==> src/rtl/rxll_drain_ctrl_if.sv <==
// DMA write-burst port of the receive FIFO drain controller: a req/ack burst
// grant followed by valid/ready data beats.
interface rxll_drain_ctrl_if;
    logic        dma_req;
    logic [4:0]  dma_len;
    logic        dma_ack;
    logic        dma_valid;
    logic        dma_ready;
    logic [31:0] dma_data;
    logic        dma_last;
    logic        dma_eof;

    // A beat transfers on every rising edge where dma_valid && dma_ready are both high;
    // while dma_valid && !dma_ready, dma_data/dma_last/dma_eof hold their values.
    modport master (
        output dma_req, dma_len, dma_valid, dma_data, dma_last, dma_eof,
        input  dma_ack, dma_ready
    );
    modport slave (
        input  dma_req, dma_len, dma_valid, dma_data, dma_last, dma_eof,
        output dma_ack, dma_ready
    );
endinterface

==> src/rtl/rxll_drain_ctrl.sv <==
// Receive FIFO drain controller: decides when to start DMA bursts, streams FIFO
// words out, enforces frame boundaries and max length, and reports frame status.
module rxll_drain_ctrl #(
    parameter int C_BURST_WORDS     = 16,
    parameter int C_MAX_FRAME_WORDS = 2049
) (
    input  logic                     clk,
    input  logic                     rst_n,
    input  logic                     enable,
    input  logic [35:0]              fifo_rd_do,
    input  logic                     fifo_rd_empty,
    input  logic [9:0]               fifo_rd_count,
    input  logic                     fifo_rd_eof_rdy,
    output logic                     fifo_rd_en,
    rxll_drain_ctrl_if.master        dma,
    output logic                     frm_busy,
    output logic                     frm_done,
    output logic [11:0]              frm_len,
    output logic                     frm_err,
    output logic [2:0]               state_dbg
);
    typedef enum logic [2:0] {
        S_IDLE  = 3'd0,
        S_REQ   = 3'd1,
        S_XFER  = 3'd2,
        S_DRAIN = 3'd3,
        S_DONE  = 3'd4
    } state_t;

    localparam logic [11:0] MAX_W   = 12'(C_MAX_FRAME_WORDS);
    localparam logic [11:0] BURST_W = 12'(C_BURST_WORDS);

    state_t      state_q, state_d;
    logic [11:0] frm_cnt_q, frm_cnt_d;
    logic [4:0]  beat_cnt_q, beat_cnt_d;
    logic [4:0]  len_q, len_d;
    logic        err_q, err_d;
    logic        busy_q, busy_d;

    logic [11:0] rem, cnt_ext, avail;
    logic        head_sof, head_err, head_eof;
    logic        beat_last, beat_take;

    assign head_sof = fifo_rd_do[32];
    assign head_err = fifo_rd_do[33];
    assign head_eof = fifo_rd_do[34];

    // avail never exceeds the reported count, so a lagging count only delays bursts.
    always_comb begin
        rem     = MAX_W - frm_cnt_q;
        cnt_ext = {2'b00, fifo_rd_count};
        avail   = cnt_ext;
        if (BURST_W < avail) avail = BURST_W;
        if (rem < avail)     avail = rem;
    end

    always_ff @(posedge clk) begin
        if (!rst_n) begin
            state_q    <= S_IDLE;
            frm_cnt_q  <= '0;
            beat_cnt_q <= '0;
            len_q      <= '0;
            err_q      <= 1'b0;
            busy_q     <= 1'b0;
        end else begin
            state_q    <= state_d;
            frm_cnt_q  <= frm_cnt_d;
            beat_cnt_q <= beat_cnt_d;
            len_q      <= len_d;
            err_q      <= err_d;
            busy_q     <= busy_d;
        end
    end

    always_comb begin
        state_d       = state_q;
        frm_cnt_d     = frm_cnt_q;
        beat_cnt_d    = beat_cnt_q;
        len_d         = len_q;
        err_d         = err_q;
        busy_d        = busy_q;
        beat_last     = 1'b0;
        beat_take     = 1'b0;
        fifo_rd_en    = 1'b0;
        dma.dma_req   = 1'b0;
        dma.dma_len   = len_q;
        dma.dma_valid = 1'b0;
        dma.dma_data  = '0;
        dma.dma_last  = 1'b0;
        dma.dma_eof   = 1'b0;
        frm_done      = 1'b0;
        frm_len       = '0;
        frm_err       = 1'b0;

        case (state_q)
            S_IDLE: begin
                if (enable && !fifo_rd_empty) begin
                    if (!busy_q && !head_sof) begin
                        err_d   = 1'b1;
                        state_d = S_DRAIN;
                    end else if (busy_q && rem == 12'd0) begin
                        err_d   = 1'b1;
                        state_d = S_DRAIN;
                    end else if (avail != 12'd0 &&
                                 (cnt_ext >= BURST_W || fifo_rd_eof_rdy || avail == rem)) begin
                        len_d      = avail[4:0];
                        beat_cnt_d = avail[4:0];
                        state_d    = S_REQ;
                    end
                end
            end
            S_REQ: begin
                dma.dma_req = 1'b1;
                if (dma.dma_ack) state_d = S_XFER;
            end
            S_XFER: begin
                beat_last     = (beat_cnt_q == 5'd1) || head_eof;
                beat_take     = !fifo_rd_empty && dma.dma_ready;
                dma.dma_valid = !fifo_rd_empty;
                dma.dma_data  = fifo_rd_do[31:0];
                dma.dma_eof   = head_eof;
                dma.dma_last  = beat_last;
                fifo_rd_en    = beat_take;
                if (beat_take) begin
                    frm_cnt_d  = frm_cnt_q + 12'd1;
                    beat_cnt_d = beat_cnt_q - 5'd1;
                    err_d      = err_q | head_err;
                    if (head_sof) busy_d = 1'b1;
                    if (beat_last) state_d = head_eof ? S_DONE : S_IDLE;
                end
            end
            S_DRAIN: begin
                fifo_rd_en = !fifo_rd_empty;
                if (!fifo_rd_empty && head_eof) state_d = S_DONE;
            end
            S_DONE: begin
                frm_done  = 1'b1;
                frm_len   = frm_cnt_q;
                frm_err   = err_q;
                frm_cnt_d = '0;
                err_d     = 1'b0;
                busy_d    = 1'b0;
                state_d   = S_IDLE;
            end
            default: state_d = S_IDLE;
        endcase
    end

    assign frm_busy  = busy_q;
    assign state_dbg = state_q;
endmodule
==> src/flat_wrapper.sv <==
// flat-port wrapper written by rule: the top's interface ports become plain ports
module rxll_drain_ctrl_flat 
#(
    parameter int C_BURST_WORDS     = 16,
    parameter int C_MAX_FRAME_WORDS = 2049
)
  (clk, rst_n, enable, fifo_rd_do, fifo_rd_empty, fifo_rd_count, fifo_rd_eof_rdy, fifo_rd_en, frm_busy, frm_done, frm_len, frm_err, state_dbg, dma_dma_req, dma_dma_len, dma_dma_valid, dma_dma_data, dma_dma_last, dma_dma_eof, dma_dma_ack, dma_dma_ready);
  rxll_drain_ctrl_if dma_i ();
  input  logic clk;
  input  logic rst_n;
  input  logic enable;
  input  logic [35:0] fifo_rd_do;
  input  logic fifo_rd_empty;
  input  logic [9:0] fifo_rd_count;
  input  logic fifo_rd_eof_rdy;
  output logic fifo_rd_en;
  output logic frm_busy;
  output logic frm_done;
  output logic [11:0] frm_len;
  output logic frm_err;
  output logic [2:0] state_dbg;
  output wire logic [$bits(dma_i.dma_req)-1:0] dma_dma_req;
  output wire logic [$bits(dma_i.dma_len)-1:0] dma_dma_len;
  output wire logic [$bits(dma_i.dma_valid)-1:0] dma_dma_valid;
  output wire logic [$bits(dma_i.dma_data)-1:0] dma_dma_data;
  output wire logic [$bits(dma_i.dma_last)-1:0] dma_dma_last;
  output wire logic [$bits(dma_i.dma_eof)-1:0] dma_dma_eof;
  input wire logic [$bits(dma_i.dma_ack)-1:0] dma_dma_ack;
  input wire logic [$bits(dma_i.dma_ready)-1:0] dma_dma_ready;
  assign dma_dma_req = dma_i.dma_req;
  assign dma_dma_len = dma_i.dma_len;
  assign dma_dma_valid = dma_i.dma_valid;
  assign dma_dma_data = dma_i.dma_data;
  assign dma_dma_last = dma_i.dma_last;
  assign dma_dma_eof = dma_i.dma_eof;
  assign dma_i.dma_ack = dma_dma_ack;
  assign dma_i.dma_ready = dma_dma_ready;
  rxll_drain_ctrl #(.C_BURST_WORDS(C_BURST_WORDS), .C_MAX_FRAME_WORDS(C_MAX_FRAME_WORDS)) u_core (.clk(clk), .rst_n(rst_n), .enable(enable), .fifo_rd_do(fifo_rd_do), .fifo_rd_empty(fifo_rd_empty), .fifo_rd_count(fifo_rd_count), .fifo_rd_eof_rdy(fifo_rd_eof_rdy), .fifo_rd_en(fifo_rd_en), .dma(dma_i), .frm_busy(frm_busy), .frm_done(frm_done), .frm_len(frm_len), .frm_err(frm_err), .state_dbg(state_dbg));
endmodule
==> config.mk <==
export PLATFORM = ihp-sg13g2
export DESIGN_NAME = rxll_drain_ctrl_flat
export DESIGN_NICKNAME = d
export VERILOG_FILES = /design/src/rtl/rxll_drain_ctrl_if.sv /design/src/rtl/rxll_drain_ctrl.sv /design/src/flat_wrapper.sv
export SDC_FILE = /design/constraint.sdc
export NUM_CORES = 1
export LEC_CHECK = 0
export BUFFER_PORTS_ARGS = -buffer_cell sg13g2_buf_2
export CAP_MARGIN = 20
export CORE_AREA = 20 20 133 136
export DETAILED_ROUTE_END_ITERATION = 10
export DIE_AREA = 0 0 153 156
export MAX_ROUTING_LAYER = Metal4
export SLEW_MARGIN = 20
export SYNTH_ARGS = -nofsm -noshare
export SYNTH_HDL_FRONTEND = slang
export SYNTH_SLANG_ARGS = --single-unit
==> constraint.sdc <==
create_clock -name clk -period 1.5 [get_ports clk]
set_input_delay 0.3 -clock clk [delete_from_list [all_inputs] [get_ports clk]]
set_output_delay 0.3 -clock clk [all_outputs]
set_load 0.02 [all_outputs]
==> qor.csv, run 1 <==
metric,value,unit
outcome,"finished, violations left",
violations,setup timing,
powerDensity,370,nW/µm²
fin_crit_sh,112,%
drt_iter0_markers,150,
worstPathArrival,1760,ps
portBuffers,111,
start_util,35.3,%
setup_ws,-181,ps
synth_area_per_cell,12.4,µm²
stdcell_count,588,
fp-row-count,29,
min_path_type,reg2reg,
peakVddDrop,0.00611,V
critPathMaxFanout,6,
netlist_area,4360,µm²
reg2reg_slack,-180,ps
yosys_warnings,1,
nWellTaps,0,
drt-metal2-wl,6.52,mm
final_common_cell,buf_2,
clockBufferDepth,2,
placedCellCount,565,
drv_fanout,0,
fin_worst_skew,8.44,ps
vias,3051,
postRouteAntennaNets,0,
fmax,595,MHz
cts_max_level,2,
ys_seq_area_share,30.3,%
gp_congestion,0.766,
fp.dieH,156,µm
r2r-end,u_core.beat_cnt_q[0],
area_growth,49.4,%
crit_type,reg2reg,
crit_start,u_core.frm_cnt_q[3],
rsz0062_at_grt,true,
reg2reg_from,u_core.frm_cnt_q[3],
slowest_stage,nor4_2,
die_w,153,µm
ys_top_cells_by_area,"dfrbpq_1, and2_1, nor2_1",
dp.final_hpwl,10.4,mm
overflow,0,
leakage,384,nW
wl,12.6,mm
fin_crit,1680,ps
top_layer,Metal4,
setup_viol,11,
clock_sinks,27,
critPathRequiredTime,1580,ps
insertedDiodeCount,0,
grt_pass1_vias,3056,
wl_metal4,312,µm
setup-tns-final,-1710,ps
grt_pass1_wl,19.2,mm
root_buffer,buf_4,
finalMaxSlewViolations,0,
ys_types,32,
hold_viol_final,0,
cts_made_buffers,5,
end_kind,flip-flop,
synth.top_cell.area_share,30.3,%
clock_latency,200,ps
worst_pin_slew,301,ps
yosysTopAreaCell,dfrbpq_1,
maxCapViolCount,0,
critPathMostFrequentCell,buf_1,
die-area,23900,µm²
track_usage,9.65,%
first_pass_iters,4,
worst-r2r-cell-count,12,
io_pins,113,
layout-drive-gt1-share,28.1,%
slew_headroom,88.0,%
avgRoutedWirePerCell,21.4,µm
critPathCapture,u_core.beat_cnt_q[0],
layout_common_cells,"buf_2, buf_1, and2_1",
drc,0,
core,12400,µm²
wl_metal3,5.76,mm
antenna_found_initial,0,
cp-start-kind,flip-flop,
via_per_inst,5.19,
syn_inst,353,
critical_path.cell_chain,nor4_2 -> nand4_1 -> a221oi_1 -> buf_2 -> buf_1 -> buf_1 -> and3_1 -> a21oi_2 -> o21ai_1 -> buf_1 -> a22oi_1 -> o21ai_1,
grt_max_degree,9,
cts_hold_buf,0,
cpPeakStageDelay,220,ps
synth_top_flop_cell,dfrbpq_1,
power,2.42,mW
ys_seq_elements,27,
cts_tree,done,
clk_pin_slew,60,ps
num-nets-final,642,
-- synthesized netlist by cell type (all sizes together) (3+ instances only) --
cell type	n
and2	56
nor2	41
nand2	32
dfrbpq	27
a21oi	22
o21ai	22
buf	21
inv	16
nand3	14
nand2b	13
nor3	12
a22oi	10
a221oi	9
a21o	8
nor2b	7
xor2	7
xnor2	6
nand4	5
nor4	5
mux2	4
or2	4
and3	3
or3	3
-- final cells by class --
class	instances	area, µm²
Sequential cell	27	1330
Clock inverter	1	5.44
Timing Repair Buffer	224	1960
Tie cell	27	196
Clock buffer	5	72.6
Fill cell	806	5840
Multi-Input combinational cell	288	2860
Inverter	16	88.9
-- power breakdown --
part / switching (mW) / internal (mW)
Clock: 0.167 / 0.126
Sequential: 0.0299 / 1.06
Combinational: 0.568 / 0.468
-- critical path: cells and delay by family, from the launching register on --
family	cells	cell delay [ps]
and+or+nand+nor	3	470
buffers and inverters	4	410
AOI/OAI and AO/OA	5	480
DFF	1	200
-- cell families (layout without fill, tap and decap cells) --
group	after synthesis	count (layout)	share of synthesized area (%)
AND/OR/NAND/NOR	200	200	40.5
AO/OA/AOI/OAI	71	71	17.1
buffers and inverters	37	246	5.95
flip-flops	27	27	30.3
XOR/XNOR	13	13	4.32
multiplexers	4	4	1.66
other	1	27	0.166
-- worst min path at each step --
stage	to	slack, ps	startpoint	cells past startpoint
finish	u_core.err_q	300	u_core.err_q	2
global route	u_core.frm_busy	300	fifo_rd_do[32]	3
CTS	u_core.frm_busy	290	fifo_rd_do[32]	3
detailed placement	u_core.err_q	290	u_core.err_q	2
global placement	u_core.err_q	280	u_core.err_q	2
floorplan	u_core.err_q	260	u_core.err_q	2
-- stage by stage --
step           hold slack, ps  utilization (%)  instance area (µm²)  setup WS, ps
2_1_floorplan             261                -                 4560          -141
3_3_place_gp              277             49.5                 6120          -141
3_5_place_dp              286             49.5                 6120          -198
4_1_cts                   289             50.7                 6270          -125
5_1_grt                   296             52.7                 6520          -306
6_report                  296             52.7                 6520          -181
-- state kept, by name, summed over array words and instances (netlist names) --
| signal | count |
|---|---|
| u_core.err_q | 1 |
| u_core.beat_cnt_q | 5 |
| u_core.dma.dma_len | 5 |
| u_core.frm_busy | 1 |
| u_core.state_dbg | 3 |
| u_core.frm_cnt_q | 12 |
-- metal layers --
metal | vias up | GRT usage, %
Metal3 | 46 | 11.3
Metal4 | 0 | 0.234
Metal2 | 1344 | 16.9
Metal1 | 1661 | -
Metal5 | - | -
-- repair_timing --
item | in CTS | in global routing
setup buffers | 5 | 12
pin swaps | 3 | 24
endpoints found under the setup margin | 33 | 39
gates resized for setup | 11 | 30
(Power assumes the default switching activity.)
==> inputs of run 2 (changes only) <==
==> constraint.sdc (replaced) <==
create_clock -name clk -period 1.5 [get_ports clk]
set_input_delay 0.15 -clock clk [delete_from_list [all_inputs] [get_ports clk]]
set_output_delay 0.15 -clock clk [all_outputs]
set_load 0.02 [all_outputs]
==> run 2 against run 1 <==
Against the previous run:
- the flow still finishes with violations (setup timing)
- clock skew is 1.6 ps lower
- via count decreased by 1.5%
- clock-buffer cell count unchanged
- routed wire length decreased by 1.1%
- utilization fell by 2.0 points
- power down 2.8%
- highest routed layer unchanged
==> qor.csv, run 2 (synthesis gave the netlist of run 1 again) <==
metric,value,unit,change
outcome,"finished, violations left",,unchanged
violations,setup timing,,unchanged
drv_fanout,0,,unchanged
io_pins,113,,unchanged
portBuffers,111,,unchanged
powerDensity,374,nW/µm²,was 370 nW/µm²
slowest_stage,nor4_2,,unchanged
setup_viol,11,,unchanged
track_usage,9.55,%,was 9.65%
cts_made_buffers,5,,unchanged
antenna_found_initial,0,,unchanged
end_kind,flip-flop,,unchanged
start_util,35.3,%,unchanged
placedCellCount,542,,was 565
max_flop_register,u_core.frm_cnt_q,,unchanged
avgRoutedWirePerCell,22.2,µm,was 21.4 µm
peakVddDrop,0.00686,V,was 0.00611 V
clockBufferDepth,2,,unchanged
leakage,402,nW,was 384 nW
num-fill-cells,804,,was 806
core,12400,µm²,unchanged
maxCapViolCount,0,,unchanged
fp-row-count,29,,unchanged
worst_pin_slew,283,ps,was 301 ps
clk_pin_slew,50,ps,was 60 ps
gp_congestion,0.754,,was 0.766
layout_common_cells,"buf_2, buf_1, and2_1",,unchanged
setup_ws,-149,ps,was -181 ps
final_common_cell,buf_2,,unchanged
wl,12.5,mm,was 12.6 mm
worst-r2r-cell-count,11,,was 12
die_w,153,µm,unchanged
fin_crit,1650,ps,was 1680 ps
cts_hold_buf,0,,unchanged
grt_pass1_wl,19.1,mm,was 19.2 mm
worstPathArrival,1730,ps,was 1760 ps
cts_max_level,2,,unchanged
multi_input_area,2840,µm²,was 2860 µm²
clock_latency,200,ps,about the same
layout-drive-gt1-share,27.9,%,was 28.1%
crit_type,reg2reg,,unchanged
postRouteAntennaNets,0,,unchanged
root_buffer,buf_4,,unchanged
slew_headroom,88.7,%,was 88.0%
place_ws,-129,ps,was -198 ps
critical_path.cell_chain,nor4_2 -> mux2_1 -> a221oi_1 -> buf_2 -> buf_1 -> o21ai_1 -> o21ai_1 -> buf_2 -> nor4_2 -> a221oi_1 -> a21o_1,,was nor4_2 -> nand4_1 -> a221oi_1 -> buf_2 -> buf_1 -> buf_1 -> and3_1 -> a21oi_2 -> o21ai_1 -> buf_1 -> a22oi_1 -> o21ai_1
whs_path_depth,3,,was 2
clock_sinks,27,,unchanged
die-area,23900,µm²,unchanged
cpPeakStageDelay,210,ps,was 220 ps
drc,0,,unchanged
vias,3006,,was 3051
drt_iter0_markers,92,,was 150
min_path_type,in2reg,,was reg2reg
grt_max_degree,9,,unchanged
cts_tree,done,,unchanged
cp-start-kind,flip-flop,,unchanged
area_growth,43.7,%,was 49.4%
dp.final_hpwl,10.5,mm,was 10.4 mm
fin_worst_skew,6.87,ps,was 8.44 ps
hold_viol_final,0,,unchanged
largest_reg_flops,12,,unchanged
via_per_inst,5.35,,was 5.19
fp.dieH,156,µm,unchanged
fmax,606,MHz,was 595 MHz
critPathRequiredTime,1580,ps,about the same
overflow,0,,unchanged
finalMaxSlewViolations,0,,unchanged
first_pass_iters,4,,unchanged
num-nets-final,616,,was 642
insertedDiodeCount,0,,unchanged
rsz0062_at_grt,true,,unchanged
power,2.35,mW,was 2.42 mW
grt_pass1_vias,3006,,was 3056
stdcell_count,562,,was 588
ff_latch_area,1330,µm²,unchanged
fin_crit_sh,110,%,was 112%
nWellTaps,0,,unchanged
critPathMaxFanout,5,,was 6
[run 2: cell count changes in the layout (fill, tap and decap cells not counted), moves of 2 or more]
cell     previous run  this run
buf_4               9         6
buf_1              90        66
nand2_1            28        30
nand2_2             4         2
a21oi_1            17        21
a21oi_2             5         1
buf_2             125       127
[run 2: per-layer routing]
layer / track usage [%] / share of wire, % / vias to the layer above / routed length (µm)
Metal1: - / - / 1608 / -
Metal2: 16.9 / 51 / 1321 / 6330
Metal3: 10.9 / 46 / 77 / 5710
Metal4: 0.370 / 3.4 / 0 / 421
Metal5: - / 0 / - / 0
[run 2: timing repair]
action                     CTS  global route
setup buffers                4            10
setup endpoints to repair   49            53
pin swaps                   12            22
resized for setup           19            15
cloned                       0             0
[run 2: layout make-up]
type                       instances  share of cell area, %
clock buffer                       5                   1.16
clock inverter                     1                 0.0868
inverter                          16                   1.42
multi-input combinational        288                   45.3
sequential                        27                   21.2
tie                               27                   3.12
timing repair buffer             198                   27.7
[run 2: final timing paths]
| kind | start | endpoint | slack, ps |
|---|---|---|---|
| worst min-delay path | fifo_rd_do[32] | u_core.frm_busy | 160 |
| worst max-delay path | u_core.frm_cnt_q[4] | u_core.beat_cnt_q[3] | -150 |
| worst max register to register | u_core.frm_cnt_q[4] | u_core.beat_cnt_q[3] | -150 |
| worst min register to register | u_core.err_q | u_core.err_q | 300 |
[run 2: per-stage QoR]
step,hold WS (ps),TNS (ps),cell area [µm²],util (%)
final,155,-1260,6270,50.7
after global placement,276,-576,5940,48.1
after detailed placement,283,-1180,5940,48.1
after floorplan,261,-930,4560,-
after global routing,151,-2910,6270,50.7
after CTS,147,-932,6130,49.6
[run 2: worst max-delay path, delay by kind of cell, from the launching register on]
kind                   cells  cell delay (ps)
muxes                      1              200
and+or+nand+nor            2              260
DFF                        1              200
AOI/OAI and AO/OA          5              550
buffers and inverters      3              330
[run 2: power by group]
part,internal (mW),switching (mW)
logic,0.421,0.556
clock network,0.126,0.157
registers,1.06,0.0289
==> inputs of run 3 (changes only) <==
- CTS_BUF_LIST: unset -> sg13g2_buf_16
- SLEW_MARGIN: 20 -> unset
==> run 3 against run 2 <==
Against the previous run:
- the run still ends with setup timing unresolved
- register-to-register slack improved by 20 ps
- die area unchanged
- first-iteration DRC count increased by 59%
- sequential share of layout area decreased by 0.25 points
- clock power rose by 150%
- routed wire length fell by 0.53%
- cell count fell by 1.1%
- flip-flop and latch count unchanged
- cell area increased by 1.2%
- clock skew is 4.7 ps lower
- critical path depth is 2 lower
- critical path type unchanged
- critical endpoint unchanged
==> qor.csv, run 3 (synthesis gave the netlist of run 1 again) <==
metric,value,unit,change
insertedDiodeCount,0,,unchanged
critPathRequiredTime,1520,ps,was 1580 ps
slew_headroom,88.8,%,was 88.7%
gp_congestion,0.754,,unchanged
violations,setup timing,,unchanged
seqPwrFrac,39.9,%,was 46.3%
min_path_type,in2reg,,unchanged
root_buffer,buf_16,,was buf_4
max_flop_register,u_core.frm_cnt_q,,unchanged
first_pass_iters,4,,unchanged
cts_made_buffers,5,,unchanged
powerDensity,432,nW/µm²,was 374 nW/µm²
clockBufferDepth,2,,unchanged
wl,12.4,mm,was 12.5 mm
drv_fanout,0,,unchanged
num-nets-final,610,,was 616
peakVddDrop,0.00546,V,was 0.00686 V
end_kind,flip-flop,,unchanged
rsz0062_at_grt,true,,unchanged
final_common_cell,buf_2,,unchanged
power,2.74,mW,was 2.35 mW
wl_metal4,559,µm,was 421 µm
grt_pass1_vias,2977,,was 3006
fin_worst_skew,2.21,ps,was 6.87 ps
fmax,615,MHz,was 606 MHz
swShare,28.8,%,was 31.6%
pwr-share-comb,34.7,%,was 41.6%
num-fill-cells,804,,unchanged
avgRoutedWirePerCell,22.3,µm,was 22.2 µm
fin_hold_ws,220,ps,was 155 ps
setup_ws,-127,ps,was -149 ps
die-area,23900,µm²,unchanged
core,12400,µm²,unchanged
cts_tree,done,,unchanged
layout-drive-gt1-share,27.2,%,was 27.9%
setup-tns-final,-1050,ps,was -1260 ps
hold_viol_final,0,,unchanged
drc,0,,unchanged
clk_pin_slew,20,ps,was 50 ps
p_sw,790,µW,was 743 µW
critPathMaxFanout,6,,was 5
fp.dieH,156,µm,unchanged
fp-row-count,29,,unchanged
die_w,153,µm,unchanged
setup_viol,11,,unchanged
grt_max_degree,9,,unchanged
vias,2988,,was 3006
worstPathArrival,1650,ps,was 1730 ps
outcome,"finished, violations left",,unchanged
finalMaxSlewViolations,0,,unchanged
cts_hold_buf,0,,unchanged
dp.final_hpwl,10.5,mm,unchanged
p_int,1.95,mW,was 1.61 mW
clock_sinks,27,,unchanged
fin_crit,1630,ps,was 1650 ps
grt_pass1_wl,18.9,mm,was 19.1 mm
overflow,0,,unchanged
track_usage,9.49,%,was 9.55%
antenna_found_initial,0,,unchanged
maxCapViolCount,0,,unchanged
multi_input_area,2840,µm²,about the same
fin_crit_sh,108,%,was 110%
crit_type,reg2reg,,unchanged
place_ws,-129,ps,unchanged
wl_metal3,5.69,mm,was 5.71 mm
cts_max_level,2,,unchanged
start_util,35.3,%,unchanged
io_pins,113,,unchanged
via_per_inst,5.37,,was 5.35
clock_latency,140,ps,was 200 ps
drt_iter0_markers,146,,was 92
postRouteAntennaNets,0,,unchanged
worst_pin_slew,281,ps,was 283 ps
area_growth,45.4,%,was 43.7%
portBuffers,111,,unchanged
p_clk_share,25.4,%,was 12.1%
cp-start-kind,flip-flop,,unchanged
ff_latch_area,1330,µm²,unchanged
nWellTaps,0,,unchanged
largest_reg_flops,12,,unchanged
drt-metal2-wl,6.15,mm,was 6.33 mm
leakage,399,nW,was 402 nW
layout_common_cells,"buf_2, buf_1, and2_1",,unchanged
run 3: cell types whose count changed in the layout (fill, tap and decap cells not counted), sizes merged:
cell,previous run,this run
buf,203,197
run 3: critical path, stage by stage (launching register included):
cell	delay, ps
dfrbpq_2	190
nor4_2	210
mux2_1	210
a221oi_1	100
buf_2	150
o21ai_1	110
o21ai_1	210
nor4_2	80
a221oi_1	170
a21o_1	100
run 3: area by class of cell:
cell class | count | area share [%]
Clock buffer | 5 | 3.57
Multi-Input combinational cell | 288 | 44.8
Tie cell | 27 | 3.09
Inverter | 16 | 1.37
Timing Repair Buffer | 192 | 26.1
Clock inverter | 1 | 0.0858
Sequential cell | 27 | 21.0
run 3: path summary, 6_finish.rpt:
kind	from	end	slack (ps)	cells after the start
setup / recovery	u_core.frm_cnt_q[2]	u_core.beat_cnt_q[3]	-130	9
hold / removal	fifo_rd_do[32]	u_core.frm_busy	220	3
setup reg to reg	u_core.frm_cnt_q[2]	u_core.beat_cnt_q[3]	-130	9
hold reg to reg	u_core.err_q	u_core.err_q	290	2
run 3: through the flow:
step                area (µm²)  utilization (%)  std cells
floorplan                 4560                -        379
global placement          5940             48.1        542
detailed placement        5940             48.1        542
CTS                       6240             50.5        551
global route              6340             51.3        556
finish                    6340             51.3        556
run 3: power by group through the flow:
| stage | combinational (mW) | sequential (mW) | clock [mW] |
|---|---|---|---|
| after detailed placement | 0.920 | 1.10 | 0 |
| after global placement | 0.905 | 1.10 | 0 |
| after CTS | 0.929 | 1.09 | 0.714 |
| after global routing | 1.04 | 1.10 | 0.732 |
| after floorplan | 0.557 | 1.11 | 0 |
| final | 0.952 | 1.09 | 0.697 |
run 3: repair_timing:
action,in CTS,in global routing
resized for setup,9,19
setup endpoints to repair,29,49
setup buffers,3,5
pin swaps,10,17
cloned,0,0
run 3: metal layers:
| layer | global-route usage (%) | share of wire (%) |
|---|---|---|
| Metal5 | - | 0 |
| Metal4 | 0.370 | 4.5 |
| Metal2 | 16.9 | 50 |
| Metal3 | 10.8 | 46 |
